==> src/rtl/alu_if.sv <==
// Bus bundle for the 74181-style ALU slice: operation inputs and registered results.
interface alu_if;
    logic [3:0] s;
    logic [3:0] a;
    logic [3:0] b;
    logic       cn;
    logic       m;
    logic [3:0] f;
    logic       p;
    logic       g;
    logic       a_eq_b;
    logic       cn_4;

    // Requester side: drives the operation, observes the registered result.
    modport master (
        output s, a, b, cn, m,
        input  f, p, g, a_eq_b, cn_4
    );

    // ALU side: samples the operation, drives the registered result.
    modport slave (
        input  s, a, b, cn, m,
        output f, p, g, a_eq_b, cn_4
    );
endinterface

==> src/rtl/alu_74181.sv <==
// Clocked 4-bit 74181 ALU slice (active-high data). Computes the 16 logic and
// 16 arithmetic functions of a and b plus the lookahead group outputs p/g,
// ripple carry-out cn_4 and the a_eq_b compare flag. One cycle of latency.
module alu_74181 (
    input  logic   clk,
    input  logic   rst,
    alu_if.slave   bus
);

    // Per-bit propagate term selected by s[1:0]; a set a_i always propagates.
    function automatic logic [3:0] bit_prop(input logic [3:0] a,
                                            input logic [3:0] b,
                                            input logic [3:0] s);
        return a | (b & {4{s[0]}}) | (~b & {4{s[1]}});
    endfunction

    // Per-bit generate term selected by s[3:2]; always a subset of propagate.
    function automatic logic [3:0] bit_gen(input logic [3:0] a,
                                           input logic [3:0] b,
                                           input logic [3:0] s);
        return (a & ~b & {4{s[2]}}) | (a & b & {4{s[3]}});
    endfunction

    logic [3:0] prop;
    logic [3:0] gen;
    logic [4:0] carry;

    logic [3:0] f_d;
    logic       p_d;
    logic       g_d;
    logic       cn_4_d;
    logic       a_eq_b_d;

    logic [3:0] f_q;
    logic       p_q;
    logic       g_q;
    logic       cn_4_q;
    logic       a_eq_b_q;

    // Combinational slice: P/G terms, ripple carry, result and group outputs.
    always_comb begin
        prop     = bit_prop(bus.a, bus.b, bus.s);
        gen      = bit_gen(bus.a, bus.b, bus.s);
        carry    = 5'b0;
        carry[0] = ~bus.cn;
        for (int i = 0; i < 4; i++) begin
            carry[i+1] = gen[i] | (prop[i] & carry[i]);
        end

        // Logic mode ignores the carries entirely; arithmetic mode is P + G + c0.
        if (bus.m) begin
            f_d = ~(prop ^ gen);
        end else begin
            f_d = prop ^ gen ^ carry[3:0];
        end

        // Group outputs are mode-independent so cascading lookahead stays valid.
        p_d      = ~(&prop);
        g_d      = ~(gen[3]
                   | (prop[3] & gen[2])
                   | (prop[3] & prop[2] & gen[1])
                   | (prop[3] & prop[2] & prop[1] & gen[0]));
        cn_4_d   = ~carry[4];
        a_eq_b_d = &f_d;
    end

    // Output register; reset forces the idle pattern and drops any in-flight result.
    always_ff @(posedge clk) begin
        if (rst) begin
            f_q      <= 4'h0;
            p_q      <= 1'b1;
            g_q      <= 1'b1;
            cn_4_q   <= 1'b1;
            a_eq_b_q <= 1'b0;
        end else begin
            f_q      <= f_d;
            p_q      <= p_d;
            g_q      <= g_d;
            cn_4_q   <= cn_4_d;
            a_eq_b_q <= a_eq_b_d;
        end
    end

    assign bus.f      = f_q;
    assign bus.p      = p_q;
    assign bus.g      = g_q;
    assign bus.cn_4   = cn_4_q;
    assign bus.a_eq_b = a_eq_b_q;

endmodule

==> src/flat_wrapper.sv <==
// flat-port wrapper written by rule: the top's interface ports become plain ports
module alu_74181_flat 
  (clk, rst, bus_s, bus_a, bus_b, bus_cn, bus_m, bus_f, bus_p, bus_g, bus_a_eq_b, bus_cn_4);
  alu_if bus_i ();
  input  logic clk;
  input  logic rst;
  input wire logic [$bits(bus_i.s)-1:0] bus_s;
  input wire logic [$bits(bus_i.a)-1:0] bus_a;
  input wire logic [$bits(bus_i.b)-1:0] bus_b;
  input wire logic [$bits(bus_i.cn)-1:0] bus_cn;
  input wire logic [$bits(bus_i.m)-1:0] bus_m;
  output wire logic [$bits(bus_i.f)-1:0] bus_f;
  output wire logic [$bits(bus_i.p)-1:0] bus_p;
  output wire logic [$bits(bus_i.g)-1:0] bus_g;
  output wire logic [$bits(bus_i.a_eq_b)-1:0] bus_a_eq_b;
  output wire logic [$bits(bus_i.cn_4)-1:0] bus_cn_4;
  assign bus_i.s = bus_s;
  assign bus_i.a = bus_a;
  assign bus_i.b = bus_b;
  assign bus_i.cn = bus_cn;
  assign bus_i.m = bus_m;
  assign bus_f = bus_i.f;
  assign bus_p = bus_i.p;
  assign bus_g = bus_i.g;
  assign bus_a_eq_b = bus_i.a_eq_b;
  assign bus_cn_4 = bus_i.cn_4;
  alu_74181 u_core (.clk(clk), .rst(rst), .bus(bus_i));
endmodule
==> config.mk <==
export PLATFORM = ihp-sg13g2
export DESIGN_NAME = alu_74181_flat
export DESIGN_NICKNAME = d
export VERILOG_FILES = /design/src/rtl/alu_if.sv /design/src/rtl/alu_74181.sv /design/src/flat_wrapper.sv
export SDC_FILE = /design/constraint.sdc
export NUM_CORES = 1
export LEC_CHECK = 0
export BUFFER_PORTS_ARGS = -buffer_cell sg13g2_buf_2
export CORE_AREA = 22 22 85 88
export DETAILED_ROUTE_END_ITERATION = 16
export DIE_AREA = 0 0 107 110
export HOLD_SLACK_MARGIN = 0.03
export PLACE_DENSITY_LB_ADDON = 0.25
export REMOVE_ABC_BUFFERS = 1
export SYNTH_ARGS = -nofsm -noshare
export SYNTH_HDL_FRONTEND = slang
export SYNTH_SLANG_ARGS = --single-unit
==> constraint.sdc <==
create_clock -name clk -period 1.4 [get_ports clk]
set_input_delay 0.14 -clock clk [delete_from_list [all_inputs] [get_ports clk]]
set_output_delay 0.14 -clock clk [all_outputs]
set_load 0.05 [all_outputs]
==> flow_results.org, run 1 <==
** Yosys
- By area the synthesized netlist is led by sg13g2_dfrbpq_1, sg13g2_mux4_1, sg13g2_nor2_1.
- The synthesized netlist contains 22 unique library cells.
- Most used standard cells in the synthesized netlist :: sg13g2_nor2_1, sg13g2_dfrbpq_1, sg13g2_nand2_1
- Gate count of the mapped netlist :: 69
- Dominant synthesized flop cell :: sg13g2_dfrbpq_1
- Summing every instance area after synthesis gives around 1100 um2.
- Yosys warning total :: 1
- Summing the sequential cell areas from Yosys gives a little under two fifths of the chip area.
- After synthesis, the largest area contributor takes up between 30% and 40% of total cell area.
- Yosys top cell by area :: sg13g2_dfrbpq_1
- The average instance in the mapped netlist occupies about 15 um2.
- Seq cells post-synth :: 8
- sg13g2_nor2_1 is the most common cell in the netlist.

** Placed design
- Timing analysis after detailed placement gives a worst setup slack of between 0.2 and 0.25 ns.
- Once detailed placement completed, the half-perimeter wirelength came to roughly 1900 um.
- Area of placed instances :: 1323 um2
- Gp weighted congestion :: 0.5205
- Buffers placed on the I/O ports in this run total 23.

** Clock network
- Clock-pin slew was measured on the worst setup and hold paths at around 0.040 ns.
- Resize count post-CTS :: 0
- In this run the number of H-tree levels came out at 1.
- Maximum buffer depth of the clock tree :: 2
- Post-CTS setup buffer count :: 0
- Counting every sink on the clock net gives 8.
- Clock tree from TritonCTS :: built
- TritonCTS created 3 clock buffers.
- The root buffer cell chosen for the clock tree is sg13g2_buf_2.
- Quantity of hold-fixing buffers added after cts :: 0

** Floorplan
- The floorplan step defined a die boundary enclosing approximately 12000 um2.
- I/O pin cnt :: 24
- Initial Utilization :: 26.31%
- Die outline height :: ~110 um
- Width of the die :: around 110 um
- The floorplan step defined a core boundary enclosing approximately 4000 um2.
- The floorplan has 17 rows.
- N_taps :: 0

** Min path
- Worst min-delay path endpoint :: u_core.bus.f[3]$_SDFF_PP0_
- Worst min-delay path class :: primary input to flip-flop
- The worst hold path passes through 2 cells.
- The startpoint identified for the worst hold timing path is rst.

** Global routing
- The first global-routing pass estimated 3456 um of wire.
- Vias in the first global route :: ~600
- Summed over all layers, the global routing overflow is 0.
- The initial antenna violation count was 0.
- Global routing used 2.714% of the available tracks across all layers.
- Pin count of the biggest net entering global routing :: 9

** STA
- Worst Max-Slew Pin Slew :: ~0.17 ns
- The number of max-fanout violations in the final report is 0.
- Counting I/O delays and the setup requirement, the final critical path takes a little over 1 ns.
- Derived from the worst setup path, the maximum achievable clock frequency is about 990 MHz.
- Number of max-slew violations in the final report :: 0
- RSZ-0062 raised after global routing :: false
- Post-route clock period utilization :: 72.04%
- Across all setup checks in the final design, the least slack found is approximately 0.4 ns.
- Final-layout setup total negative slack :: 0 ns
- Worst slew margin :: just over 90%
- Worst hold margin :: between 0.15 and 0.2 ns
- The final hold violation count is 0.
- Setup violators final :: 0

** Layout
- Fraction of layout instances using a drive strength above 1 :: between 20% and 30%
- The finished cells cover approximately 1300 um2.
- Area delta synth->final :: 26.96%
- Core Util, Final :: 33.41%
- After the last flow step, the layout net total stands at 120.
- After filler insertion, the fill cell instance count of the layout stands at roughly 290.
- The number of antenna diodes in the final layout is 0.

** Power
- Summed over all cells, the static leakage comes to between 150 and 200 nW.
- In this run the power density over the cells is 423.1 nW/um2.
- The worst-case IR drop observed on VDD is 818.0 uV.

** Detailed routing
- Routed wire length :: 2164 um
- The first detailed-routing pass ran for 2 iterations.
- DR WL/cell :: about 21 um
- Mean number of vias per cell :: ~5.4
- Number of DRC markers in iteration 0 :: between 50 and 60
- Final routed DRC violation total :: 0
- The routed layout has ~550 vias.
- The detail route stage leaves a number of antenna-violating nets equal to 0.

** Run
- Max Cap Viol :: 0

** Critical path
- At the worst endpoint, the arrival time is between 1 and 1.5 ns.
- Peak fanout along the critical path :: 3
- Endpoint class of the critical path :: flip-flop
- Classification of the worst setup path :: primary input to flip-flop
- For the worst setup path, the data required time is roughly 1.4 ns.
- Startpoint kind of the worst setup timing path :: primary input

** Outcome
- The run finished with clean final reports.
==> metrics by stage <==
step                      power (W)  cells
after floorplan           0.0004379     76
after global placement    0.0004900     99
after detailed placement  0.0004905     99
after CTS                 0.0005763    102
after global routing      0.0006016    102
final                     0.0005711    102
==> power by group <==
part	total (W)	internal [W]	switching, W
combinational	0.000156	0.0000622	0.0000942
sequential	0.000329	0.000327	0.00000247
clock	0.0000854	0.0000422	0.0000430
==> cells in the final DEF (no fill, tap or decap), drive strengths merged, types with 2 or more instances in the layout <==
cell and instances:
inv 4, mux4 2, nand2 7, nor2 10, xor2 3, or2 2
tiehi 8, a221oi 3, mux2 5, a21oi 4, buf 26, o21ai 6
nor3 2, nor2b 2, nand2b 5, dfrbpq 8
==> worst max-delay path: stages <==
cell             delay, ns
sg13g2_buf_2          0.08
sg13g2_mux2_2         0.20
sg13g2_a22oi_1        0.10
sg13g2_a221oi_1       0.11
sg13g2_nor3_1         0.13
sg13g2_xor2_1         0.12
sg13g2_nor4_2         0.14
==> flip-flops by register name, summed over array words and instances (netlist names) <==
register,cells
u_core.bus.a_eq_b,1
u_core.bus.cn_4,1
u_core.bus.f,4
u_core.bus.g,1
u_core.bus.p,1
==> area by class of cell <==
class / count / area (um2) / area share, %
Multi-Input combinational cell: 56 / 642.3 / 47.58
Sequential cell: 8 / 391.9 / 29.03
Timing Repair Buffer: 23 / 208.7 / 15.46
Tie cell: 8 / 58.06 / 4.301
Clock buffer: 3 / 27.22 / 2.016
Inverter: 4 / 21.77 / 1.613
==> routing by layer <==
layer   vias to the layer above  routed length, um  global-route usage [%]
Metal1                      309                  -                       -
Metal2                      240               1101                   6.495
Metal3                        0               1063                   4.554
Metal4                        0                  0                       0
Metal5                        -                  0                       0
==> worst max-delay path by stage <==
stage,start,end,cells past startpoint
3_5_place_dp,bus_b[1],u_core.bus.a_eq_b$_SDFF_PP0_,7
3_3_place_gp,bus_b[1],u_core.bus.a_eq_b$_SDFF_PP0_,7
6_report,bus_b[1],u_core.bus.a_eq_b$_SDFF_PP0_,7
5_1_grt,bus_b[1],u_core.bus.a_eq_b$_SDFF_PP0_,7
4_1_cts,bus_b[1],u_core.bus.a_eq_b$_SDFF_PP0_,7
2_1_floorplan,bus_b[0],u_core.bus.a_eq_b$_SDFF_PP0_,6
==> logic make-up after synthesis <==
| family | count (synthesis) | synth area share, % |
|---|---|---|
| AO/OA/AOI/OAI | 14 | 13.65 |
| XOR/XNOR | 4 | 5.461 |
| other | 1 | 0.6826 |
| buffers and inverters | 4 | 2.048 |
| flip-flops | 8 | 36.86 |
| multiplexers | 7 | 16.04 |
| AND/OR/NAND/NOR | 31 | 25.26 |
(Power assumes the default switching activity.)
==> run 2: changes to the inputs <==
- clock period: 1.4 -> 0.9 ns (I/O delays scaled with it)
==> flow_results.org, run 2 (synthesis results as in run 1) <==
** Outcome
- Outcome :: finished with violations
- Violations in the final reports :: setup timing

** Min path
- Hold Crit Depth :: 2
- Launch point of the worst hold path :: rst
- The path with the worst hold slack has its endpoint at u_core.bus.f[0]$_SDFF_PP0_.
- Worst min-delay path class :: primary input to flip-flop

** STA
- Final critical-path setup slack :: -0.003689 ns
- Final Critical Period :: 0.9037 ns
- Setup repair after global routing could not meet its margin everywhere.
- Worst slew margin :: a little over 90%
- The max-slew violation count came to 0.
- Final-layout setup total negative slack :: -0.003689 ns
- Setup violators final :: 1
- Post-route clock period utilization :: 100.4%
- Number of hold-slack violations in the final timing report :: 0
- Worst Max-Slew Pin Slew :: between 0.15 and 0.2 ns
- Based on the critical path, the design can be clocked at up to around 1100 MHz.
- The number of max-fanout violations in the final report was 0.

** Global routing
- Pin count of the biggest net entering global routing :: 9
- Global routing used under 10% of the available tracks.
- The initial antenna violation count was 0.
- For this run the aggregate overflow at the end of global routing stands at 0.
- Vias in the first global route :: 660
- Wire length of the first global-routing pass :: roughly 3800 um

** Power
- The analysis attributes to cell leakage a power of approximately 160 nW.
- For this design the ratio of total power to cell area is about 580 nW/um2.
- The worst-case IR drop observed on VDD is 1696 uV.

** Placed design
- The number of placed instances, taps included, is approximately 130.
- Pre-CTS setup slack :: -0.1790 ns
- Gp weighted congestion :: approximately 0.52
- Summed over all nets, the half-perimeter wirelength after detailed placement is 2092 um.
- In this run the tool buffered the top-level ports with 23 buffer cells.

** Clock network
- In this run, post-CTS hold repair placed 0 buffers.
- CTS built an H-tree with a depth of 1.
- The tree is rooted in a sg13g2_buf_2.
- TritonCTS buffer count :: 3
- After clock tree synthesis, the clock-pin slew on the worst setup and hold paths is roughly 0.040 ns.
- Clock tree from TritonCTS :: built
- The clock passes through at most 2 buffers.
- Number of sinks driven by the clock tree :: 8

** Detailed routing
- Dividing the detail-routed wire length by the instance count gives between 15 and 20 um.
- Dividing the detail-routed via count by the number of cells gives approximately 5.
- Routed wire length :: around 2400 um
- The detailed router finished its first iteration with 26 violations.
- Detail Route Antenna Nets :: 0
- Detailed routing placed a total of 1065 um of wire on Metal3.
- Metal4 WL post-DR :: around 15 um
- Before antenna repair, the detailed router went through 4 iterations.
- In the routed design, unresolved DRC markers number 0.
- Detailed routing inserted a total of 632 vias.
- In the final routing, the length of wire on Metal2 measures around 1300 um.

** Run
- Max Cap Viol :: 0

** Layout
- Net count, final :: ~150
- Fraction of layout instances using a drive strength above 1 :: about a quarter
- The repair_antennas step left the layout with diodes totalling 0.
- Most common cell after layout, fill and taps aside :: sg13g2_buf_1
- Relative to the synthesized area, the layout overhead comes to 54.10%.
- Count of placed standard cells in the final layout, fillers left out :: 130
- Commonest non-fill, non-tap cells in the layout :: sg13g2_buf_1, sg13g2_buf_2, sg13g2_nor2_1
- The register with the most flip-flops in the layout has 4 of them.
- After filler insertion, the fill cell instance count of the layout stands at 273.

** Critical path
- Peak fanout along the critical path :: 2
- The largest individual stage delay along the critical path comes from the cell sg13g2_mux2_1.
- Endpoint class of the critical path :: flip-flop
- Walking the worst path, the cells encountered are buf_16, mux2_1, o21ai_1, nand2_1, a221oi_1, xor2_1, nor4_2.
- Data arrival at the endpoint of the critical path :: 0.92 ns
- Classification of the worst setup path :: primary input to flip-flop
- Required arrival time at the worst endpoint :: about 0.92 ns
- For this run, the slowest stage of the critical path takes around 0.16 ns.
- Startpoint kind of the worst setup timing path :: primary input

** Floorplan
- Initial Utilization :: between 20% and 30%
- In this run the standard cell core region covers about 4000 um2.
- The floorplan has 17 rows.
- The design received a total of 0 well taps at floorplan.
- I/O pin cnt :: 24
- Die outline height :: between 100 and 150 um
- The die covers about 12000 um2.
- In this run the horizontal extent of the chip is ~110 um.
[run 2: cell count changes in the layout (fill, tap and decap cells not counted), sizes merged]
cell	before	now
buf	26	54
[run 2: how the worst max path moves through the flow]
| stage | startpoint | to | slack [ns] | cells past startpoint |
|---|---|---|---|---|
| after detailed placement | bus_b[0] | u_core.bus.a_eq_b$_SDFF_PP0_ | -0.18 | 7 |
| final | bus_b[0] | u_core.bus.a_eq_b$_SDFF_PP0_ | -0.004 | 7 |
| after floorplan | bus_b[0] | u_core.bus.a_eq_b$_SDFF_PP0_ | -0.04 | 6 |
| after CTS | bus_b[0] | u_core.bus.a_eq_b$_SDFF_PP0_ | 0.0006 | 7 |
| after global placement | bus_b[0] | u_core.bus.a_eq_b$_SDFF_PP0_ | -0.15 | 7 |
| after global routing | bus_b[0] | u_core.bus.a_eq_b$_SDFF_PP0_ | -0.09 | 7 |
[run 2: what timing repair did]
action / 4_1_cts / 5_1_grt
setup buffers: 0 / 1
gates resized for setup: 2 / 4
endpoints found under the setup margin: 1 / 4
pin swaps: 1 / 4
[run 2: area by class of cell]
class	count	area [um2]	share of cell area, %
sequential	8	391.9	23.92
multi-input combinational	56	653.2	39.87
timing repair buffer	51	486.3	29.68
clock buffer	3	27.22	1.661
tie	8	58.06	3.544
inverter	4	21.77	1.329
[run 2: report_power, final]
group	switching [W]	total (W)	internal, W
registers	0.00000388	0.000512	0.000508
clock network	0.0000689	0.000135	0.0000657
logic	0.000159	0.000295	0.000136
total	0.000232	0.000942	0.000710
[run 2: critical path: cells and delay by family]
| family | cells | cell delay, ns |
|---|---|---|
| AO/OA/AOI/OAI | 2 | 0.28 |
| XOR/XNOR | 1 | 0.13 |
| buffers and inverters | 1 | 0.05 |
| multiplexers | 1 | 0.16 |
| AND/OR/NAND/NOR | 2 | 0.21 |
[run 2: through the flow]
stage	hold slack, ns	area, um2	total power [W]	util (%)
after global placement	0.2795	1520	0.0007936	37.63
after detailed placement	0.2840	1520	0.0007958	37.63
after global routing	0.1297	1638	0.0009869	40.55
after floorplan	0.1459	1114	0.0006812	-
after CTS	0.1248	1584	0.0009388	39.20
final	0.1194	1638	0.0009421	40.55
[run 2: routing by layer]
metal | part of all wire [%] | up-vias | global-route usage [%]
Metal1 | - | 365 | -
Metal2 | 55 | 263 | 7.680
Metal3 | 44 | 4 | 4.554
Metal4 | 0.62 | 0 | 0
Metal5 | 0 | - | 0
==> run 3: changes to the inputs <==
==> constraint.sdc (replaced) <==
create_clock -name clk -period 0.98 [get_ports clk]
set_input_delay 0.196 -clock clk [delete_from_list [all_inputs] [get_ports clk]]
set_output_delay 0.196 -clock clk [all_outputs]
set_load 0.05 [all_outputs]
==> flow_results.org, run 3 (synthesis results as in run 1) <==
** Clock network
- TritonCTS buffer count :: 3
- Maximum buffer depth of the clock tree :: 2
- H-tree depth :: 1
- After clock tree synthesis, the clock-pin slew on the worst setup and hold paths is 0.04 ns.
- Cell at the root of the clock tree :: sg13g2_buf_2
- Buffers inserted to repair hold after CTS numbered 0.
- Number of sinks driven by the clock tree :: 8
- TritonCTS built the clock tree.

** Critical path
- Worst path slowest cell :: sg13g2_a221oi_1
- Endpoint class of the critical path :: flip-flop
- Required arrival time at the worst endpoint :: roughly 1.0 ns
- In this run the worst path has a maximum fanout of 2.
- Among cell families on the critical path, the largest total delay comes from compound AO/OA/AOI/OAI gates.
- Critical path, cell by cell :: buf_16, mux2_1, o21ai_1, a221oi_1, buf_1, buf_1, nor2_1, o21ai_1, nand2b_1
- In this run the number of cells on the critical path is 9.
- The critical path contains buffers and inverters numbering 3 combined.
- Delay of the slowest cell on the worst path :: roughly 0.21 ns
- Startpoint kind of the worst setup timing path :: primary input
- By startpoint and endpoint, the worst setup path is classified as primary input to flip-flop.
- Data arrival at the endpoint of the critical path :: around 1.1 ns

** Global routing
- The initial antenna violation count is 0.
- Wire length of the first global-routing pass :: roughly 4100 um
- Entering global routing, the biggest net connects 9 pins.
- Vias in the first global route :: a little under 700
- For this run the aggregate overflow at the end of global routing stands at 0.
- For this run, the total global-route usage over all layers was measured as under 10%.

** Floorplan
- The die covers 11770 um2.
- Initial Utilization :: approximately a quarter
- 24 I/O pins were placed.
- Die outline height :: roughly 110 um
- Width of the die :: 107 um
- N_taps :: 0
- The floorplan has 17 rows.
- Core region area :: about 4000 um2

** Layout
- Net count, final :: approximately 150
- The register with the most flip-flops in the layout has 4 of them.
- The filler cells instantiated in the layout total 274.
- Core Util, Final :: 40.91%
- Post-layout instance area :: between 1500 and 2000 um2
- Diode insertion count for antenna repair :: 0
- The library cell used most frequently in the layout, excluding fill and tap cells, is sg13g2_buf_1.
- From synthesis to final layout, the design area changed by 55.46%.
- Fraction of layout instances using a drive strength above 1 :: approximately a quarter
- Count of placed standard cells in the final layout, fillers left out :: 134
- Leaving out fill and tap cells, the most frequent cells in the layout are sg13g2_buf_1, sg13g2_buf_2, sg13g2_nor2_1.

** STA
- Worst Max-Slew Pin Slew :: approximately 0.21 ns
- Final Critical Period :: about 1 ns
- Max-fanout violation count :: 0
- Setup violations remaining at the end of the flow were counted as 3.
- RSZ-0062 raised after global routing :: true
- In this run the tightest slew margin relative to its limit is between 90% and 100%.
- Setup slack on the critical path of the routed design comes to -0.04253 ns.
- Static timing analysis puts the maximum clock frequency at around 980 MHz.
- After routing, the total negative slack on setup checks comes to -0.08648 ns.
- The final hold violation count was 0.
- Post-route clock period utilization :: 104.3%
- The max-slew violation count came to 0.

** Outcome
- The checks that failed: setup timing.
- Outcome :: finished with violations

** Power
- Comb pwr share :: a little under a third
- The analysis attributes to cell leakage a power of 156.6 nW.
- Net switching is 24.67% of the power.
- Dividing total power by cell area gives a power density of 524.2 nW/um2.
- Sw Pwr :: 0.0002137 W
- Cell internal power was estimated by the tool at roughly 0.00065 W.
- Of the total power, the clock network draws 14.1%.
- The worst-case IR drop observed on VDD is 1071 uV.
- The share of total power dissipated in sequential elements is around 54%.

** Detailed routing
- The count of nets left with antenna violations once routing finished came out at 0.
- Vias after detailed routing :: 640
- After detailed routing, the average wire length per cell comes to roughly 19 um.
- The pre-antenna-repair detailed-routing pass consisted of 4 iterations.
- Dividing the detail-routed via count by the number of cells gives roughly 4.8.
- In the routed design, unresolved DRC markers number 0.
- The detailed router finished its first iteration with 17 violations.
- Routed wire length :: between 2000 and 2500 um

** Placed design
- The congestion estimate from routability-driven global placement came to roughly 0.52.
- Port buffering added 23 buffers.
- Area of placed instances :: 1555 um2
- Total half-perimeter wirelength after legalization and detailed placement :: between 2000 and 2500 um
- Once placement completed, the tool counted placed cells totaling 130.
- Pre-CTS setup slack :: -0.2168 ns

** Run
- Max Cap Viol :: 0

** Min path
- Along the worst hold path, the cell count comes to 2.
- Worst min-delay path class :: primary input to flip-flop
## run 3: cell count changes in the layout (fill, tap and decap cells not counted)
cell | previous run | this run
sg13g2_buf_1 | 27 | 30
sg13g2_buf_8 | 0 | 1
sg13g2_buf_4 | 0 | 1
sg13g2_buf_16 | 2 | 1
## run 3: layout make-up
| type | instances | area, um2 | share of cell area, % |
|---|---|---|---|
| multi-input cells | 56 | 653.2 | 39.52 |
| repair buffers | 55 | 500.8 | 30.30 |
| flip-flops and latches | 8 | 391.9 | 23.71 |
| tie cells | 8 | 58.06 | 3.513 |
| clock buffers | 3 | 27.22 | 1.647 |
| inverters | 4 | 21.77 | 1.317 |
## run 3: stage by stage
stage                     total power [W]  hold slack (ns)
final                           0.0008664           0.2229
after CTS                       0.0008670           0.2241
after floorplan                 0.0006256           0.2519
after global routing            0.0009167           0.2293
after global placement          0.0007330           0.3848
after detailed placement        0.0007363           0.3837
## run 3: path summary, 6_finish.rpt
check,endpoint,slack [ns],from
max,u_core.bus.cn_4$_SDFF_PP1_,-0.04,bus_b[0]
min,u_core.bus.f[0]$_SDFF_PP0_,0.22,rst
## run 3: repair_timing
action	in CTS	in global routing
setup buffers	2	1
gates resized for setup	2	4
endpoints found under the hold margin	0	0
pin swaps	4	8
endpoints found under the setup margin	3	5
## run 3: per-layer routing
metal / global-route usage [%] / up-vias / wire length, um
Metal1: - / 373 / -
Metal2: 8.333 / 260 / 1384
Metal3: 4.713 / 7 / 1077
Metal4: 0 / 0 / 21
Metal5: 0 / - / 0
## run 3: power groups by stage
stage	clock network [W]	logic (W)	registers, W
floorplan	0	0.0000997	0.000526
global placement	0	0.000257	0.000476
detailed placement	0	0.000261	0.000476
CTS	0.000126	0.000271	0.000471
global route	0.000141	0.000304	0.000472
finish	0.000122	0.000274	0.000471
